===== src/rtl/parking_pkg.sv =====
// Shared types and defaults for the parking gate arbiter.
package parking_pkg;

  typedef enum logic [1:0] {
    IDLE       = 2'd0,
    CHECK      = 2'd1,
    ENTRY_OPEN = 2'd2,
    EXIT_OPEN  = 2'd3
  } state_e;

  localparam int OCC_W             = 8;
  localparam int STAT_W            = 16;
  localparam int DEF_CAPACITY      = 8;
  localparam int DEF_OPEN_CYCLES   = 16;
  localparam int DEF_CHECK_TIMEOUT = 32;

  function automatic int max2(input int a, input int b);
    return (a > b) ? a : b;
  endfunction

endpackage


===== src/rtl/parking_gate_arbiter_rr_arbiter.sv =====
// Round-robin arbiter: one-hot grant to the first request at or after the
// pointer; adv moves the pointer just past the current winner.
module rr_arbiter #(
  parameter int N = 2
) (
  input  logic         clk,
  input  logic         reset_n,
  input  logic [N-1:0] req,
  input  logic         adv,
  output logic [N-1:0] grant
);

  localparam int PW = (N > 1) ? $clog2(N) : 1;

  logic [PW-1:0]  ptr_q, ptr_d;
  logic [2*N-1:0] rot_dbl, oh_dbl;
  logic [N-1:0]   rot, oh;
  logic           found;
  int             nxt;

  always_comb begin
    rot_dbl = {req, req} >> ptr_q;
    rot     = rot_dbl[N-1:0];
    oh      = '0;
    found   = 1'b0;
    nxt     = 0;
    for (int k = 0; k < N; k++) begin
      if (!found && rot[k]) begin
        found = 1'b1;
        oh[k] = 1'b1;
        nxt   = int'(ptr_q) + k + 1;
      end
    end
    if (nxt >= N) nxt = nxt - N;
    // Rotate the offset one-hot back into absolute lane positions.
    oh_dbl = {oh, oh} << ptr_q;
    grant  = oh_dbl[2*N-1:N];
    ptr_d  = (adv && found) ? PW'(nxt) : ptr_q;
  end

  always_ff @(posedge clk or negedge reset_n) begin
    if (!reset_n) ptr_q <= '0;
    else          ptr_q <= ptr_d;
  end

endmodule


===== src/rtl/parking_gate_arbiter.sv =====
// Barrier/password-checker arbiter for a parking lot with occupancy tracking.
// Optional statistics counters are enabled by defining PARKING_STATS_EN.
module parking_gate_arbiter
  import parking_pkg::*;
#(
  parameter int NUM_ENTRY     = 2,
  parameter int NUM_EXIT      = 2,
  parameter int CAPACITY      = DEF_CAPACITY,
  parameter int OPEN_CYCLES   = DEF_OPEN_CYCLES,
  parameter int CHECK_TIMEOUT = DEF_CHECK_TIMEOUT
) (
  input  logic                 clk,
  input  logic                 reset_n,
  input  logic [NUM_ENTRY-1:0] entry_req,
  input  logic [NUM_EXIT-1:0]  exit_req,
  input  logic                 pass_ok,
  input  logic                 pass_bad,
  output logic [NUM_ENTRY-1:0] entry_grant,
  output logic [NUM_EXIT-1:0]  exit_grant,
  output logic                 check_en,
  output logic                 barrier_open,
  output logic                 deny,
  output logic [OCC_W-1:0]     occupancy,
  output logic                 full,
  output logic                 empty,
  output logic                 underflow_err,
  output logic [STAT_W-1:0]    stat_entries,
  output logic [STAT_W-1:0]    stat_denied
);

  localparam int CNT_W = $clog2(max2(OPEN_CYCLES, CHECK_TIMEOUT) + 1);

  state_e               state_q, state_d;
  logic [CNT_W-1:0]     cnt_q, cnt_d;
  logic [NUM_ENTRY-1:0] eg_q, eg_d, ent_arb_req, ent_gnt;
  logic [NUM_EXIT-1:0]  xg_q, xg_d, ext_arb_req, ext_gnt;
  logic [OCC_W-1:0]     occ_q, occ_d;
  logic                 uf_q, uf_d, deny_q, deny_d, chk_q, bar_q;
  logic                 ent_adv, ext_adv;

  // While a lane owns the gate the arbiter only sees that lane, so the
  // pointer advances past the true winner even if its request was dropped.
  assign ent_arb_req = (state_q == IDLE) ? entry_req : eg_q;
  assign ext_arb_req = (state_q == IDLE) ? exit_req  : xg_q;

  rr_arbiter #(.N(NUM_ENTRY)) u_entry_arb (
    .clk(clk), .reset_n(reset_n), .req(ent_arb_req), .adv(ent_adv), .grant(ent_gnt)
  );

  rr_arbiter #(.N(NUM_EXIT)) u_exit_arb (
    .clk(clk), .reset_n(reset_n), .req(ext_arb_req), .adv(ext_adv), .grant(ext_gnt)
  );

  assign full  = (occ_q == OCC_W'(CAPACITY));
  assign empty = (occ_q == '0);

  always_comb begin
    state_d = state_q;
    cnt_d   = cnt_q;
    eg_d    = eg_q;
    xg_d    = xg_q;
    occ_d   = occ_q;
    uf_d    = uf_q;
    deny_d  = 1'b0;
    ent_adv = 1'b0;
    ext_adv = 1'b0;
    unique case (state_q)
      IDLE: begin
        cnt_d = '0;
        eg_d  = '0;
        xg_d  = '0;
        if (|exit_req) begin
          state_d = EXIT_OPEN;
          xg_d    = ext_gnt;
        end else if (|entry_req && !full) begin
          state_d = CHECK;
          eg_d    = ent_gnt;
        end
      end
      CHECK: begin
        cnt_d = cnt_q + 1'b1;
        if (pass_bad || (!pass_ok && cnt_q == CNT_W'(CHECK_TIMEOUT - 1))) begin
          state_d = IDLE;
          cnt_d   = '0;
          eg_d    = '0;
          deny_d  = 1'b1;
          ent_adv = 1'b1;
        end else if (pass_ok) begin
          state_d = ENTRY_OPEN;
          cnt_d   = '0;
        end
      end
      ENTRY_OPEN: begin
        cnt_d = cnt_q + 1'b1;
        if (cnt_q == CNT_W'(OPEN_CYCLES - 1)) begin
          state_d = IDLE;
          cnt_d   = '0;
          eg_d    = '0;
          ent_adv = 1'b1;
          if (!full) occ_d = occ_q + 1'b1;
        end
      end
      EXIT_OPEN: begin
        cnt_d = cnt_q + 1'b1;
        if (cnt_q == CNT_W'(OPEN_CYCLES - 1)) begin
          state_d = IDLE;
          cnt_d   = '0;
          xg_d    = '0;
          ext_adv = 1'b1;
          if (empty) uf_d  = 1'b1;
          else       occ_d = occ_q - 1'b1;
        end
      end
      default: state_d = IDLE;
    endcase
  end

  always_ff @(posedge clk or negedge reset_n) begin
    if (!reset_n) begin
      state_q <= IDLE;
      cnt_q   <= '0;
      eg_q    <= '0;
      xg_q    <= '0;
      occ_q   <= '0;
      uf_q    <= 1'b0;
      deny_q  <= 1'b0;
      chk_q   <= 1'b0;
      bar_q   <= 1'b0;
    end else begin
      state_q <= state_d;
      cnt_q   <= cnt_d;
      eg_q    <= eg_d;
      xg_q    <= xg_d;
      occ_q   <= occ_d;
      uf_q    <= uf_d;
      deny_q  <= deny_d;
      chk_q   <= (state_d == CHECK);
      bar_q   <= (state_d == ENTRY_OPEN) || (state_d == EXIT_OPEN);
    end
  end

  assign entry_grant   = eg_q;
  assign exit_grant    = xg_q;
  assign check_en      = chk_q;
  assign barrier_open  = bar_q;
  assign deny          = deny_q;
  assign occupancy     = occ_q;
  assign underflow_err = uf_q;

`ifdef PARKING_STATS_EN
  logic [STAT_W-1:0] st_ent_q, st_den_q;
  logic              entry_done;

  assign entry_done = (state_q == ENTRY_OPEN) && (state_d == IDLE);

  always_ff @(posedge clk or negedge reset_n) begin
    if (!reset_n) begin
      st_ent_q <= '0;
      st_den_q <= '0;
    end else begin
      if (entry_done && (st_ent_q != '1)) st_ent_q <= st_ent_q + 1'b1;
      if (deny_d && (st_den_q != '1))     st_den_q <= st_den_q + 1'b1;
    end
  end

  assign stat_entries = st_ent_q;
  assign stat_denied  = st_den_q;
`else
  assign stat_entries = '0;
  assign stat_denied  = '0;
`endif

endmodule


===== config.mk =====
export PLATFORM = asap7
export DESIGN_NAME = parking_gate_arbiter
export DESIGN_NICKNAME = d
export VERILOG_FILES = /design/src/rtl/parking_pkg.sv /design/src/rtl/parking_gate_arbiter_rr_arbiter.sv /design/src/rtl/parking_gate_arbiter.sv
export SDC_FILE = /design/constraint.sdc
export NUM_CORES = 1
export LEC_CHECK = 0
export BUFFER_PORTS_ARGS = -buffer_cell BUFx3_ASAP7_75t_R
export CAP_MARGIN = 10
export CORE_ASPECT_RATIO = 1.5
export CORE_MARGIN = 1
export CORE_UTILIZATION = 25
export CORNER = WC
export DETAILED_ROUTE_END_ITERATION = 7
export GPL_TIMING_DRIVEN = 0
export PLACE_DENSITY = 0.53
export SYNTH_ARGS = -nofsm -noshare
export SYNTH_HDL_FRONTEND = slang
export SYNTH_HIERARCHICAL = 1
export SYNTH_MINIMUM_KEEP_SIZE = 0
export SYNTH_SLANG_ARGS = --single-unit

===== constraint.sdc =====
# times in ps, capacitances in fF
create_clock -name clk -period 460 [get_ports clk]
set_input_delay 92 -clock clk [delete_from_list [all_inputs] [get_ports clk]]
set_output_delay 92 -clock clk [all_outputs]
set_load 10 [all_outputs]

==> results of run 1 <==
-- critical path: stages (launching register included) --
cell         delay, ps
DFFASRHQNx1         99
BUFx12              45
OR2x2               37
BUFx6f              28
INVx5               16
FAx1                41
BUFx2               45
XNOR2x2             43
AND3x1              39
XNOR2x2             37
-- how the worst min path moves through the flow --
stage / slack, ps / to / cells past startpoint / from
after floorplan: 64 / barrier_open / 0 / reset_n
after global placement: 94 / occupancy[7] / 1 / occupancy[7]
after detailed placement: 94 / occupancy[7] / 1 / occupancy[7]
after CTS: 18 / occupancy[5] / 1 / reset_n
after global routing: 17 / occupancy[5] / 1 / reset_n
final: 15 / occupancy[5] / 1 / reset_n
-- final cells by class --
type | instances | area [um2] | share of cell area
sequential | 25 | 9.48 | 0.269
buffer | 42 | 3.40 | 0.0964
multi-input combinational | 108 | 12.1 | 0.344
tie | 57 | 2.49 | 0.0708
clock buffer | 4 | 0.510 | 0.0145
timing repair buffer | 37 | 3.13 | 0.0890
tap | 92 | 2.68 | 0.0762
inverter | 30 | 1.43 | 0.0406
-- placed cells by master (no fill, tap or decap), types with 4 or more instances in the layout --
cell,netlist,final
AND4x1,8,7
AND2x2,4,4
BUFx3,1,29
AND3x1,15,14
OR3x1,6,6
XNOR2x2,4,4
TIEHIx1,3,25
OA211x2,6,6
AO21x1,6,6
NAND2x1,6,6
DFFASRHQNx1,25,25
OA21x2,6,6
XNOR2x1,5,5
TIELOx1,1,32
NOR2x1,7,7
AOI21x1,7,7
BUFx2,38,46
INVx1,28,26
AO32x1,4,4
OR2x2,6,6
-- power by group --
group	switching (mW)	internal (mW)	leakage [nW]
combinational	0.165	0.116	348
clock	0.0165	0.0164	9.19
sequential	0.0143	0.0730	54.4
-- per-layer routing --
metal,track usage,vias to the layer above,wire [um],share of wire
M7,0,-,0,0
M6,0,0,0,0
M5,0.0232,0,30,0.054
M4,0.0148,31,43,0.077
M3,0.0978,112,287,0.52
M2,0.0854,1055,195,0.35
M1,-,780,-,-
-- cells by family (layout without fill, tap and decap cells) --
family | count (synthesis) | count (layout) | synth area share
AO/OA/AOI/OAI | 36 | 36 | 0.165
AND/OR/NAND/NOR | 60 | 60 | 0.213
buffers and inverters | 72 | 113 | 0.180
adder cells (fa/ha/maj) | 1 | 1 | 0.00770
other | 4 | 57 | 0.00660
flip-flops | 25 | 25 | 0.358
XOR/XNOR | 11 | 11 | 0.0693
-- timing repair --
item                                    4_1_cts  5_1_grt
endpoints found under the setup margin        3        5
resized for setup                             6        2
pin swaps                                     2        2
endpoints found under the hold margin         0        0
cloned                                        0        0
hold buffers                                  0        0
setup buffers                                 9        3
-- state kept, by name, summed over array words and instances, names as in the netlist --
signal,flops
barrier_open,1
check_en,1
cnt_q,6
deny,1
entry_grant,2
exit_grant,2
occupancy,8
state_q,1
u_entry_arb/ptr_q,1
u_exit_arb/ptr_q,1
underflow_err,1
-- per-stage QoR --
step / power (mW) / TNS [ps] / hold WS, ps
after CTS: 0.399 / 0 / 17.6
after global routing: 0.417 / -9.22 / 17.0
after floorplan: 0.313 / 0 / 63.8
after detailed placement: 0.353 / -18.2 / 93.6
final: 0.402 / 0 / 15.5
after global placement: 0.352 / -19.3 / 94.3
==> reports/results.tsv, run 1 <==
stage	metric	value	unit
run_status	status	completed	
power	p_leak	412	nW
drt	avgViaCountPerCell	5.01	
place	place_ws	-18.2	ps
synth	synth_commonest_cells	BUFx2 (38), INVx1 (28), DFFASRHQNx1 (25), AND3x1 (15), AND4x1 (8)	
floorplanning	die_w	10.4	um
drt	via_count	1978	
finish	design_area	35.2	um2
synth	ys_ff_latch	25	
place	place_congestion	0.519	
synth	synth_area_leaders	DFFASRHQNx1 (36%), BUFx2 (10%), AND3x1 (5.0%), INVx1 (4.6%), XNOR2x1 (3.3%)	
timing	fmax	2200	MHz
synth	synth_cells	209	
clocking	cts_inserted_buffers	3	
clocking	cts.clk_slew.worst_paths	43	ps
timing	fin_crit_sh	0.986	
power	peakVddDrop	2.09	mV
finish	layout.nets	313	
setup_path	r2r-end	occupancy[2]	
worst_hold_path	holdCritPathClass	primary input to async pin	
synth	yosys_warnings	34	
clocking	clock-sinks	25	
timing	relSlewSlack	0.615	
floorplanning	die_h	14.6	um
setup_path	r2r_slack	6	ps
clocking	clockBufferDepth	2	
synth	synth_area_leader_cell	DFFASRHQNx1	
global_route	grt_max_degree	26	
floorplanning	initial_core_util	0.255	
place	dp_hpwl	424	um
setup_path	crit_end	occupancy[2]	
place	post_dp_cell_area	33.7	um2
synth	yosysMostFrequentCell	BUFx2	
timing	hold_viol	0	
synth	yosysSeqAreaShare	0.358	
synth	yosysTopAreaCellShare	0.358	
global_route	overflow	0	
clocking	clk_latency	79	ps
drt	routed_wl	557	um
synth	synth_flop_cell	DFFASRHQNx1	
setup_path	path_class	flip-flop to flip-flop	
finish	final_cell_count_no_fill	395	
clocking	cts_tree	built	
drt	remaining_drc_errors	0	
timing	finalWorstSetupSlack	6.30	ps
floorplanning	dieArea	152	um2
place	port-buffer-count	25	
drt	wl_per_cell	1.41	um
finish	final_util	0.339	
timing	slew_viol_final	0	
floorplanning	ios	58	
global_route	grt_pass1_vias	1854	
drt	detail_route.iter0.violations	23	
finish	drive_above_1_share	0.409	
floorplanning	coreArea	104	um2
floorplanning	std_cell_rows	46	
place	dpl.cell_count	379	
global_route	track_usage	0.0456	
synth	netlist_area	26.5	um2
timing	worst_clock_skew	4.36	ps
setup_path	arrival	508	ps
setup_path	required	515	ps
synth	yosysUniqueCellTypes	38	
drt	first_pass_iters	4	
synth	async_flop_share	1.00	
synth	avgSynthCellArea	0.127	um2
timing	period_needed	454	ps
setup_path	end_kind	flip-flop	
setup_path	r2r_cells	9	
setup_path	r2r-start	barrier_open	
run	max_cap_viol_count	0	
timing	rsz0062_at_grt	true	
clocking	h-tree-depth	1	
clocking	root_buffer	BUFx4	
finish	syn2layout_area_growth	32.9	%
power	p_per_area	11400	mW/mm2
drt	ant_nets	0	
timing	setup_violations	0	
finish	n_antenna_cell	0	
setup_path	cp_max_fo	8	
global_route	grt_pass1_wl	894	um
setup_path	crit_start	barrier_open	
setup_path	start_kind	flip-flop	
timing	worst-slew-pin-transition	123	ps
finish	fillers	541	
Power figures use the tool's default switching activity.
==> inputs of run 2 (changes only) <==
--- a/config.mk
+++ b/config.mk
@@ -13,9 +13,7 @@
 export CORNER = WC
 export DETAILED_ROUTE_END_ITERATION = 7
 export GPL_TIMING_DRIVEN = 0
-export PLACE_DENSITY = 0.53
+export PLACE_DENSITY = 0.54
 export SYNTH_ARGS = -nofsm -noshare
 export SYNTH_HDL_FRONTEND = slang
-export SYNTH_HIERARCHICAL = 1
-export SYNTH_MINIMUM_KEEP_SIZE = 0
 export SYNTH_SLANG_ARGS = --single-unit
==> constraint.sdc (replaced) <==
# times in ps, capacitances in fF
create_clock -name clk -period 460 [get_ports clk]
set_input_delay 46 -clock clk [delete_from_list [all_inputs] [get_ports clk]]
set_output_delay 46 -clock clk [all_outputs]
set_load 10 [all_outputs]
==> reports/results.tsv, run 2 <==
stage	metric	value	unit
run_status	status	completed	
synth	yosysMostFrequentCell	BUFx2	
power	swShare	0.492	
finish	final_cell_mix	BUFx2 (45), TIELOx1 (32), BUFx3 (28)	
setup_path	start_kind	flip-flop	
clocking	h-tree-depth	1	
finish	drive_above_1_share	0.402	
power	combPwrFrac	0.676	
timing	fin_crit_sh	0.976	
run	max_cap_viol_count	0	
synth	async_flop_share	1.00	
place	place_congestion	0.515	
timing	worst-slew-pin-transition	117	ps
setup_path	max_stage_delay	117	ps
setup_path	arrival	500	ps
floorplanning	coreArea	95.6	um2
clocking	clk_latency	76	ps
place	dpl.cell_count	364	
setup_path	required	511	ps
setup_path	critical_path.cell_chain	BUFx2 > NAND2x1 > NAND2x1 > OA211x2 > OR4x1 > OAI21x1	
power	seq_power_share	0.250	
worst_hold_path	holdCritPathClass	primary input to async pin	
drt	remaining_drc_errors	0	
global_route	grt_max_degree	15	
setup_path	r2r-end	entry_grant[1]	
finish	layout.nets	301	
place	port-buffer-count	25	
global_route	grt_pass1_wl	792	um
setup_path	crit_end	entry_grant[1]	
synth	ys_ff_latch	25	
floorplanning	ios	58	
timing	worst_clock_skew	4.12	ps
floorplanning	initial_core_util	0.258	
drt	routed-wl-m3	260	um
power	p_leak	390	nW
global_route	track_usage	0.0438	
synth	yosysSeqAreaShare	0.384	
timing	relSlewSlack	0.633	
finish	final_common_cell	BUFx2	
clocking	cts.clk_slew.worst_paths	38	ps
setup_path	cp_max_fo	10	
setup_path	cpMostUsedCell	NAND2x1	
synth	yosysTopAreaCellShare	0.384	
power	p_int	0.173	mW
timing	period_needed	449	ps
floorplanning	dieArea	143	um2
clocking	root_buffer	BUFx4	
power	peakVddDrop	1.91	mV
synth	yosys_warnings	1	
setup_path	cp_slowest_cell	DFFASRHQNx1	
power	clkPwrFrac	0.074	
drt	first_pass_iters	2	
place	place_ws	-25.1	ps
finish	n_antenna_cell	0	
clocking	clockBufferDepth	2	
timing	setup_violations	0	
power	switchingPower	0.168	mW
drt	avgViaCountPerCell	4.82	
drt	ant_nets	0	
finish	syn2layout_area_growth	35.9	%
timing	finalWorstSetupSlack	11.1	ps
place	post_dp_cell_area	32.0	um2
setup_path	end_kind	flip-flop	
synth	synth_cells	196	
clocking	cts_tree	built	
synth	netlist_area	24.7	um2
timing	slew_viol_final	0	
drt	detail_route.iter0.violations	24	
synth	synth_flop_cell	DFFASRHQNx1	
synth	synth_area_leader_cell	DFFASRHQNx1	
drt	wl_m4	54	um
setup_path	crit_start	state_q[1]	
floorplanning	die_h	14.2	um
finish	fillers	524	
setup_path	path_class	flip-flop to flip-flop	
floorplanning	die_w	10.1	um
drt	routed_wl	505	um
synth	yosysUniqueCellTypes	32	
power	p_per_area	10200	mW/mm2
global_route	grt_pass1_vias	1764	
drt	wl_per_cell	1.33	um
power	power.total	0.342	mW
finish	final_cell_count_no_fill	379	
setup_path	r2r-start	state_q[1]	
global_route	overflow	0	
setup_path	r2r_cells	6	
timing	hold_viol	0	
clocking	clock-sinks	25	
clocking	cts_inserted_buffers	3	
synth	avgSynthCellArea	0.126	um2
drt	wl_m2	168	um
finish	design_area	33.5	um2
finish	largest_reg_flops	8	
synth	synth_commonest_cells	BUFx2 (37), INVx1 (28), DFFASRHQNx1 (25), NAND2x1 (10)	
drt	via_count	1827	
place	dp_hpwl	397	um
floorplanning	std_cell_rows	44	
setup_path	r2r_slack	11	ps
synth	synth_area_leaders	DFFASRHQNx1 (38%), BUFx2 (11%), XNOR2x2 (5.2%), INVx1 (5.0%), NAND2x1 (3.5%)	
timing	fmax	2230	MHz
-- run 2: cell count changes in the layout (fill, tap and decap cells not counted), moves of 4 or more --
cell	change
AND2x2	+5
AOI21x1	-6
XNOR2x1	-4
XNOR2x2	+4
OR4x1	+5
NAND2x1	+4
AND3x1	-7
OAI21x1	+5
-- run 2: repair_timing --
item,CTS,global route
hold buffers,3,0
resized for setup,3,3
pin swaps,2,2
setup endpoints to repair,7,4
hold endpoints to repair,25,0
setup buffers,2,6
-- run 2: through the flow --
step / hold WS [ps] / TNS, ps / util
2_1_floorplan: 17.8 / 0 / -
3_3_place_gp: 67.3 / -110 / 0.335
3_5_place_dp: 68.1 / -111 / 0.335
4_1_cts: 9.44 / 0 / 0.345
5_1_grt: 8.56 / -0.622 / 0.351
6_report: 8.79 / 0 / 0.351
-- run 2: power by group through the flow --
| stage | registers [mW] | logic [mW] | clock network (mW) |
|---|---|---|---|
| finish | 0.0856 | 0.231 | 0.0253 |
| detailed placement | 0.0894 | 0.215 | 0 |
| CTS | 0.0871 | 0.222 | 0.0263 |
| global placement | 0.0892 | 0.215 | 0 |
| floorplan | 0.0861 | 0.182 | 0 |
| global route | 0.0869 | 0.241 | 0.0278 |
-- run 2: cell type report --
type,count,area (um2),share of cell area
clock buffer,4,0.379,0.0113
inverter,29,1.34,0.0400
buffer,39,2.95,0.0878
multi-input combinational,101,11.2,0.334
sequential,25,9.48,0.283
timing repair buffer,36,3.12,0.0930
tap,88,2.57,0.0765
tie,57,2.49,0.0743
-- run 2: logic make-up (layout without fill, tap and decap cells) --
| kind of cell | Yosys count | count (layout) | share of synthesized area |
|---|---|---|---|
| buffers and inverters | 68 | 108 | 0.168 |
| AOI/OAI and AO/OA | 34 | 34 | 0.157 |
| other | 2 | 57 | 0.00355 |
| adders and majority gates | 1 | 1 | 0.00827 |
| and+or+nand+nor | 55 | 55 | 0.207 |
| DFF | 25 | 25 | 0.384 |
| xor gates and xnor gates | 11 | 11 | 0.0721 |
-- run 2: layer usage --
metal / up-vias / share of wire / global-route usage
M3: 98 / 0.51 / 0.0945
M1: 743 / - / -
M4: 25 / 0.11 / 0.0200
M2: 961 / 0.33 / 0.0822
M7: - / 0 / 0
M6: 0 / 0 / 0
M5: 0 / 0.042 / 0.0153
-- run 2: worst min-delay path by stage --
stage | startpoint | end | slack [ps] | depth (start not counted)
final | reset_n | cnt_q[0] | 9 | 3
after global routing | reset_n | cnt_q[0] | 9 | 3
after CTS | reset_n | cnt_q[0] | 9 | 3
after detailed placement | reset_n | u_entry_arb.ptr_q | 68 | 1
after global placement | reset_n | u_entry_arb.ptr_q | 67 | 1
after floorplan | reset_n | check_en | 18 | 0
-- run 2: critical path, delay by kind of cell (launching register included) --
kind | cells | cell delay, ps
simple gates | 3 | 166
compound gates | 2 | 76
flops | 1 | 117
buf+inv | 1 | 63
==> inputs of run 3 (changes only) <==
--- a/config.mk
+++ b/config.mk
@@ -14,6 +14,7 @@
 export DETAILED_ROUTE_END_ITERATION = 7
 export GPL_TIMING_DRIVEN = 0
 export PLACE_DENSITY = 0.54
+export RECOVER_POWER = 50
 export SYNTH_ARGS = -nofsm -noshare
 export SYNTH_HDL_FRONTEND = slang
 export SYNTH_SLANG_ARGS = --single-unit
==> reports/results.tsv, run 3 (synthesis results as in run 2) <==
stage	metric	value	unit
finish	n_antenna_cell	0	
clocking	root_buffer	BUFx4	
timing	period_needed	449	ps
drt	avgViaCountPerCell	4.84	
drt	ant_nets	0	
timing	fin_crit_sh	0.976	
timing	relSlewSlack	0.633	
timing	fin_hold_ws	13.0	ps
setup_path	required	511	ps
power	seq_power_share	0.251	
floorplanning	die_w	10.1	um
finish	final_cell_mix	BUFx2 (52), TIELOx1 (32), INVx1 (26)	
clocking	clk_latency	76	ps
drt	wl_per_cell	1.34	um
floorplanning	die_h	14.2	um
setup_path	path_class	flip-flop to flip-flop	
setup_path	critical_path.top_delay_family	simple AND/OR/NAND/NOR gates	
global_route	grt_pass1_wl	792	um
drt	via_count	1834	
drt	routed_wl	507	um
floorplanning	ios	58	
timing	worst_clock_skew	4.08	ps
clocking	cts_inserted_buffers	3	
power	swShare	0.494	
run	max_cap_viol_count	0	
global_route	overflow	0	
clocking	cts.clk_slew.worst_paths	38	ps
floorplanning	initial_core_util	0.258	
power	combPwrFrac	0.674	
setup_path	cp_slowest_cell	DFFASRHQNx1	
drt	wl_m2	171	um
place	place_congestion	0.515	
floorplanning	dieArea	143	um2
setup_path	cpMostUsedCell	NAND2x1	
global_route	track_usage	0.0438	
drt	maxUsedRoutingLayer	M5	
power	clkPwrFrac	0.074	
drt	remaining_drc_errors	0	
setup_path	arrival	500	ps
finish	design_area	33.4	um2
timing	slew_viol_final	0	
setup_path	path_buf_inv	1	
drt	wl_m4	53	um
clocking	clockBufferDepth	2	
floorplanning	coreArea	95.6	um2
finish	final_common_cell	BUFx2	
global_route	grt_max_degree	15	
timing	fmax	2230	MHz
setup_path	end_kind	flip-flop	
finish	layout.nets	301	
clocking	h-tree-depth	1	
finish	drive_above_1_share	0.402	
place	port-buffer-count	25	
power	p_int	0.172	mW
setup_path	start_kind	flip-flop	
finish	largest_reg_flops	8	
power	peakVddDrop	1.90	mV
timing	setup_violations	0	
timing	hold_viol	0	
setup_path	cp_max_fo	10	
finish	final_util	0.350	
place	post_dp_cell_area	32.0	um2
power	switchingPower	0.168	mW
setup_path	critical_path.cell_chain	BUFx2 > NAND2x1 > NAND2x1 > OA211x2 > OR4x1 > OAI21x1	
drt	routed-wl-m3	260	um
clocking	cts_tree	built	
timing	fin_setup_tns	0	ps
global_route	grt_pass1_vias	1764	
drt	detail_route.iter0.violations	24	
timing	worst-slew-pin-transition	117	ps
clocking	clock-sinks	25	
drt	first_pass_iters	2	
worst_hold_path	holdCritPathClass	primary input to flip-flop	
place	dp_hpwl	397	um
finish	syn2layout_area_growth	35.5	%
setup_path	max_stage_delay	117	ps
floorplanning	std_cell_rows	44	
run_status	status	completed	
power	p_leak	384	nW
setup_path	r2r_slack	11	ps
power	p_per_area	10200	mW/mm2
run 3: changes by cell type in the layout (fill, tap and decap cells not counted):
cell,before,now
BUFx2,45,52
BUFx3,28,21
run 3: timing repair:
| item | in CTS | in global routing |
|---|---|---|
| hold buffers | 3 | 0 |
| pin swaps | 2 | 2 |
| hold endpoints to repair | 25 | 0 |
| setup endpoints to repair | 7 | 4 |
| resized for setup | 3 | 3 |
| setup buffers | 2 | 6 |
run 3: power by group through the flow:
stage	logic (mW)	clock network [mW]	registers [mW]
5_1_grt	0.239	0.0278	0.0869
2_1_floorplan	0.182	0	0.0861
3_5_place_dp	0.215	0	0.0894
4_1_cts	0.222	0.0263	0.0871
3_3_place_gp	0.215	0	0.0892
6_report	0.230	0.0253	0.0855
run 3: metrics by stage:
step / total power [mW] / instances / setup WS (ps)
after detailed placement: 0.305 / 364 / -25.1
after global placement: 0.304 / 364 / -25.7
after CTS: 0.335 / 373 / 1.95
final: 0.340 / 379 / 10.8
after floorplan: 0.268 / 251 / 3.68
after global routing: 0.354 / 379 / -0.622
run 3: layout make-up:
class                           count  area, um2
Buffer                             39       2.95
Clock buffer                        4      0.379
Fill cell                         529       62.2
Inverter                           29       1.34
Multi-Input combinational cell    101       11.2
Sequential cell                    25       9.48
Tap cell                           88       2.57
Tie cell                           57       2.49
Timing Repair Buffer               36       3.02
run 3: path summary, 6_finish.rpt:
| kind | start | end | depth (start not counted) |
|---|---|---|---|
| worst min-delay path | exit_req[0] | exit_grant[1] | 3 |
| worst max register to register | state_q[1] | entry_grant[1] | 6 |
| min in group asynchronous | reset_n | cnt_q[0] | 3 |
| worst max-delay path | state_q[1] | entry_grant[1] | 6 |
| worst min register to register | entry_grant[1] | entry_grant[1] | 1 |
| max in group asynchronous | reset_n | entry_grant[1] | 4 |
run 3: tightest hold or removal path, stage by stage:
cell and delay, ps:
BUFx3 20, AOI211x1 22, AO21x1 29
run 3: routing by layer:
| metal | GRT usage | up-vias |
|---|---|---|
| M1 | - | 743 |
| M2 | 0.0822 | 972 |
| M3 | 0.0945 | 94 |
| M4 | 0.0200 | 25 |
| M5 | 0.0153 | 0 |
| M6 | 0 | 0 |
| M7 | 0 | - |
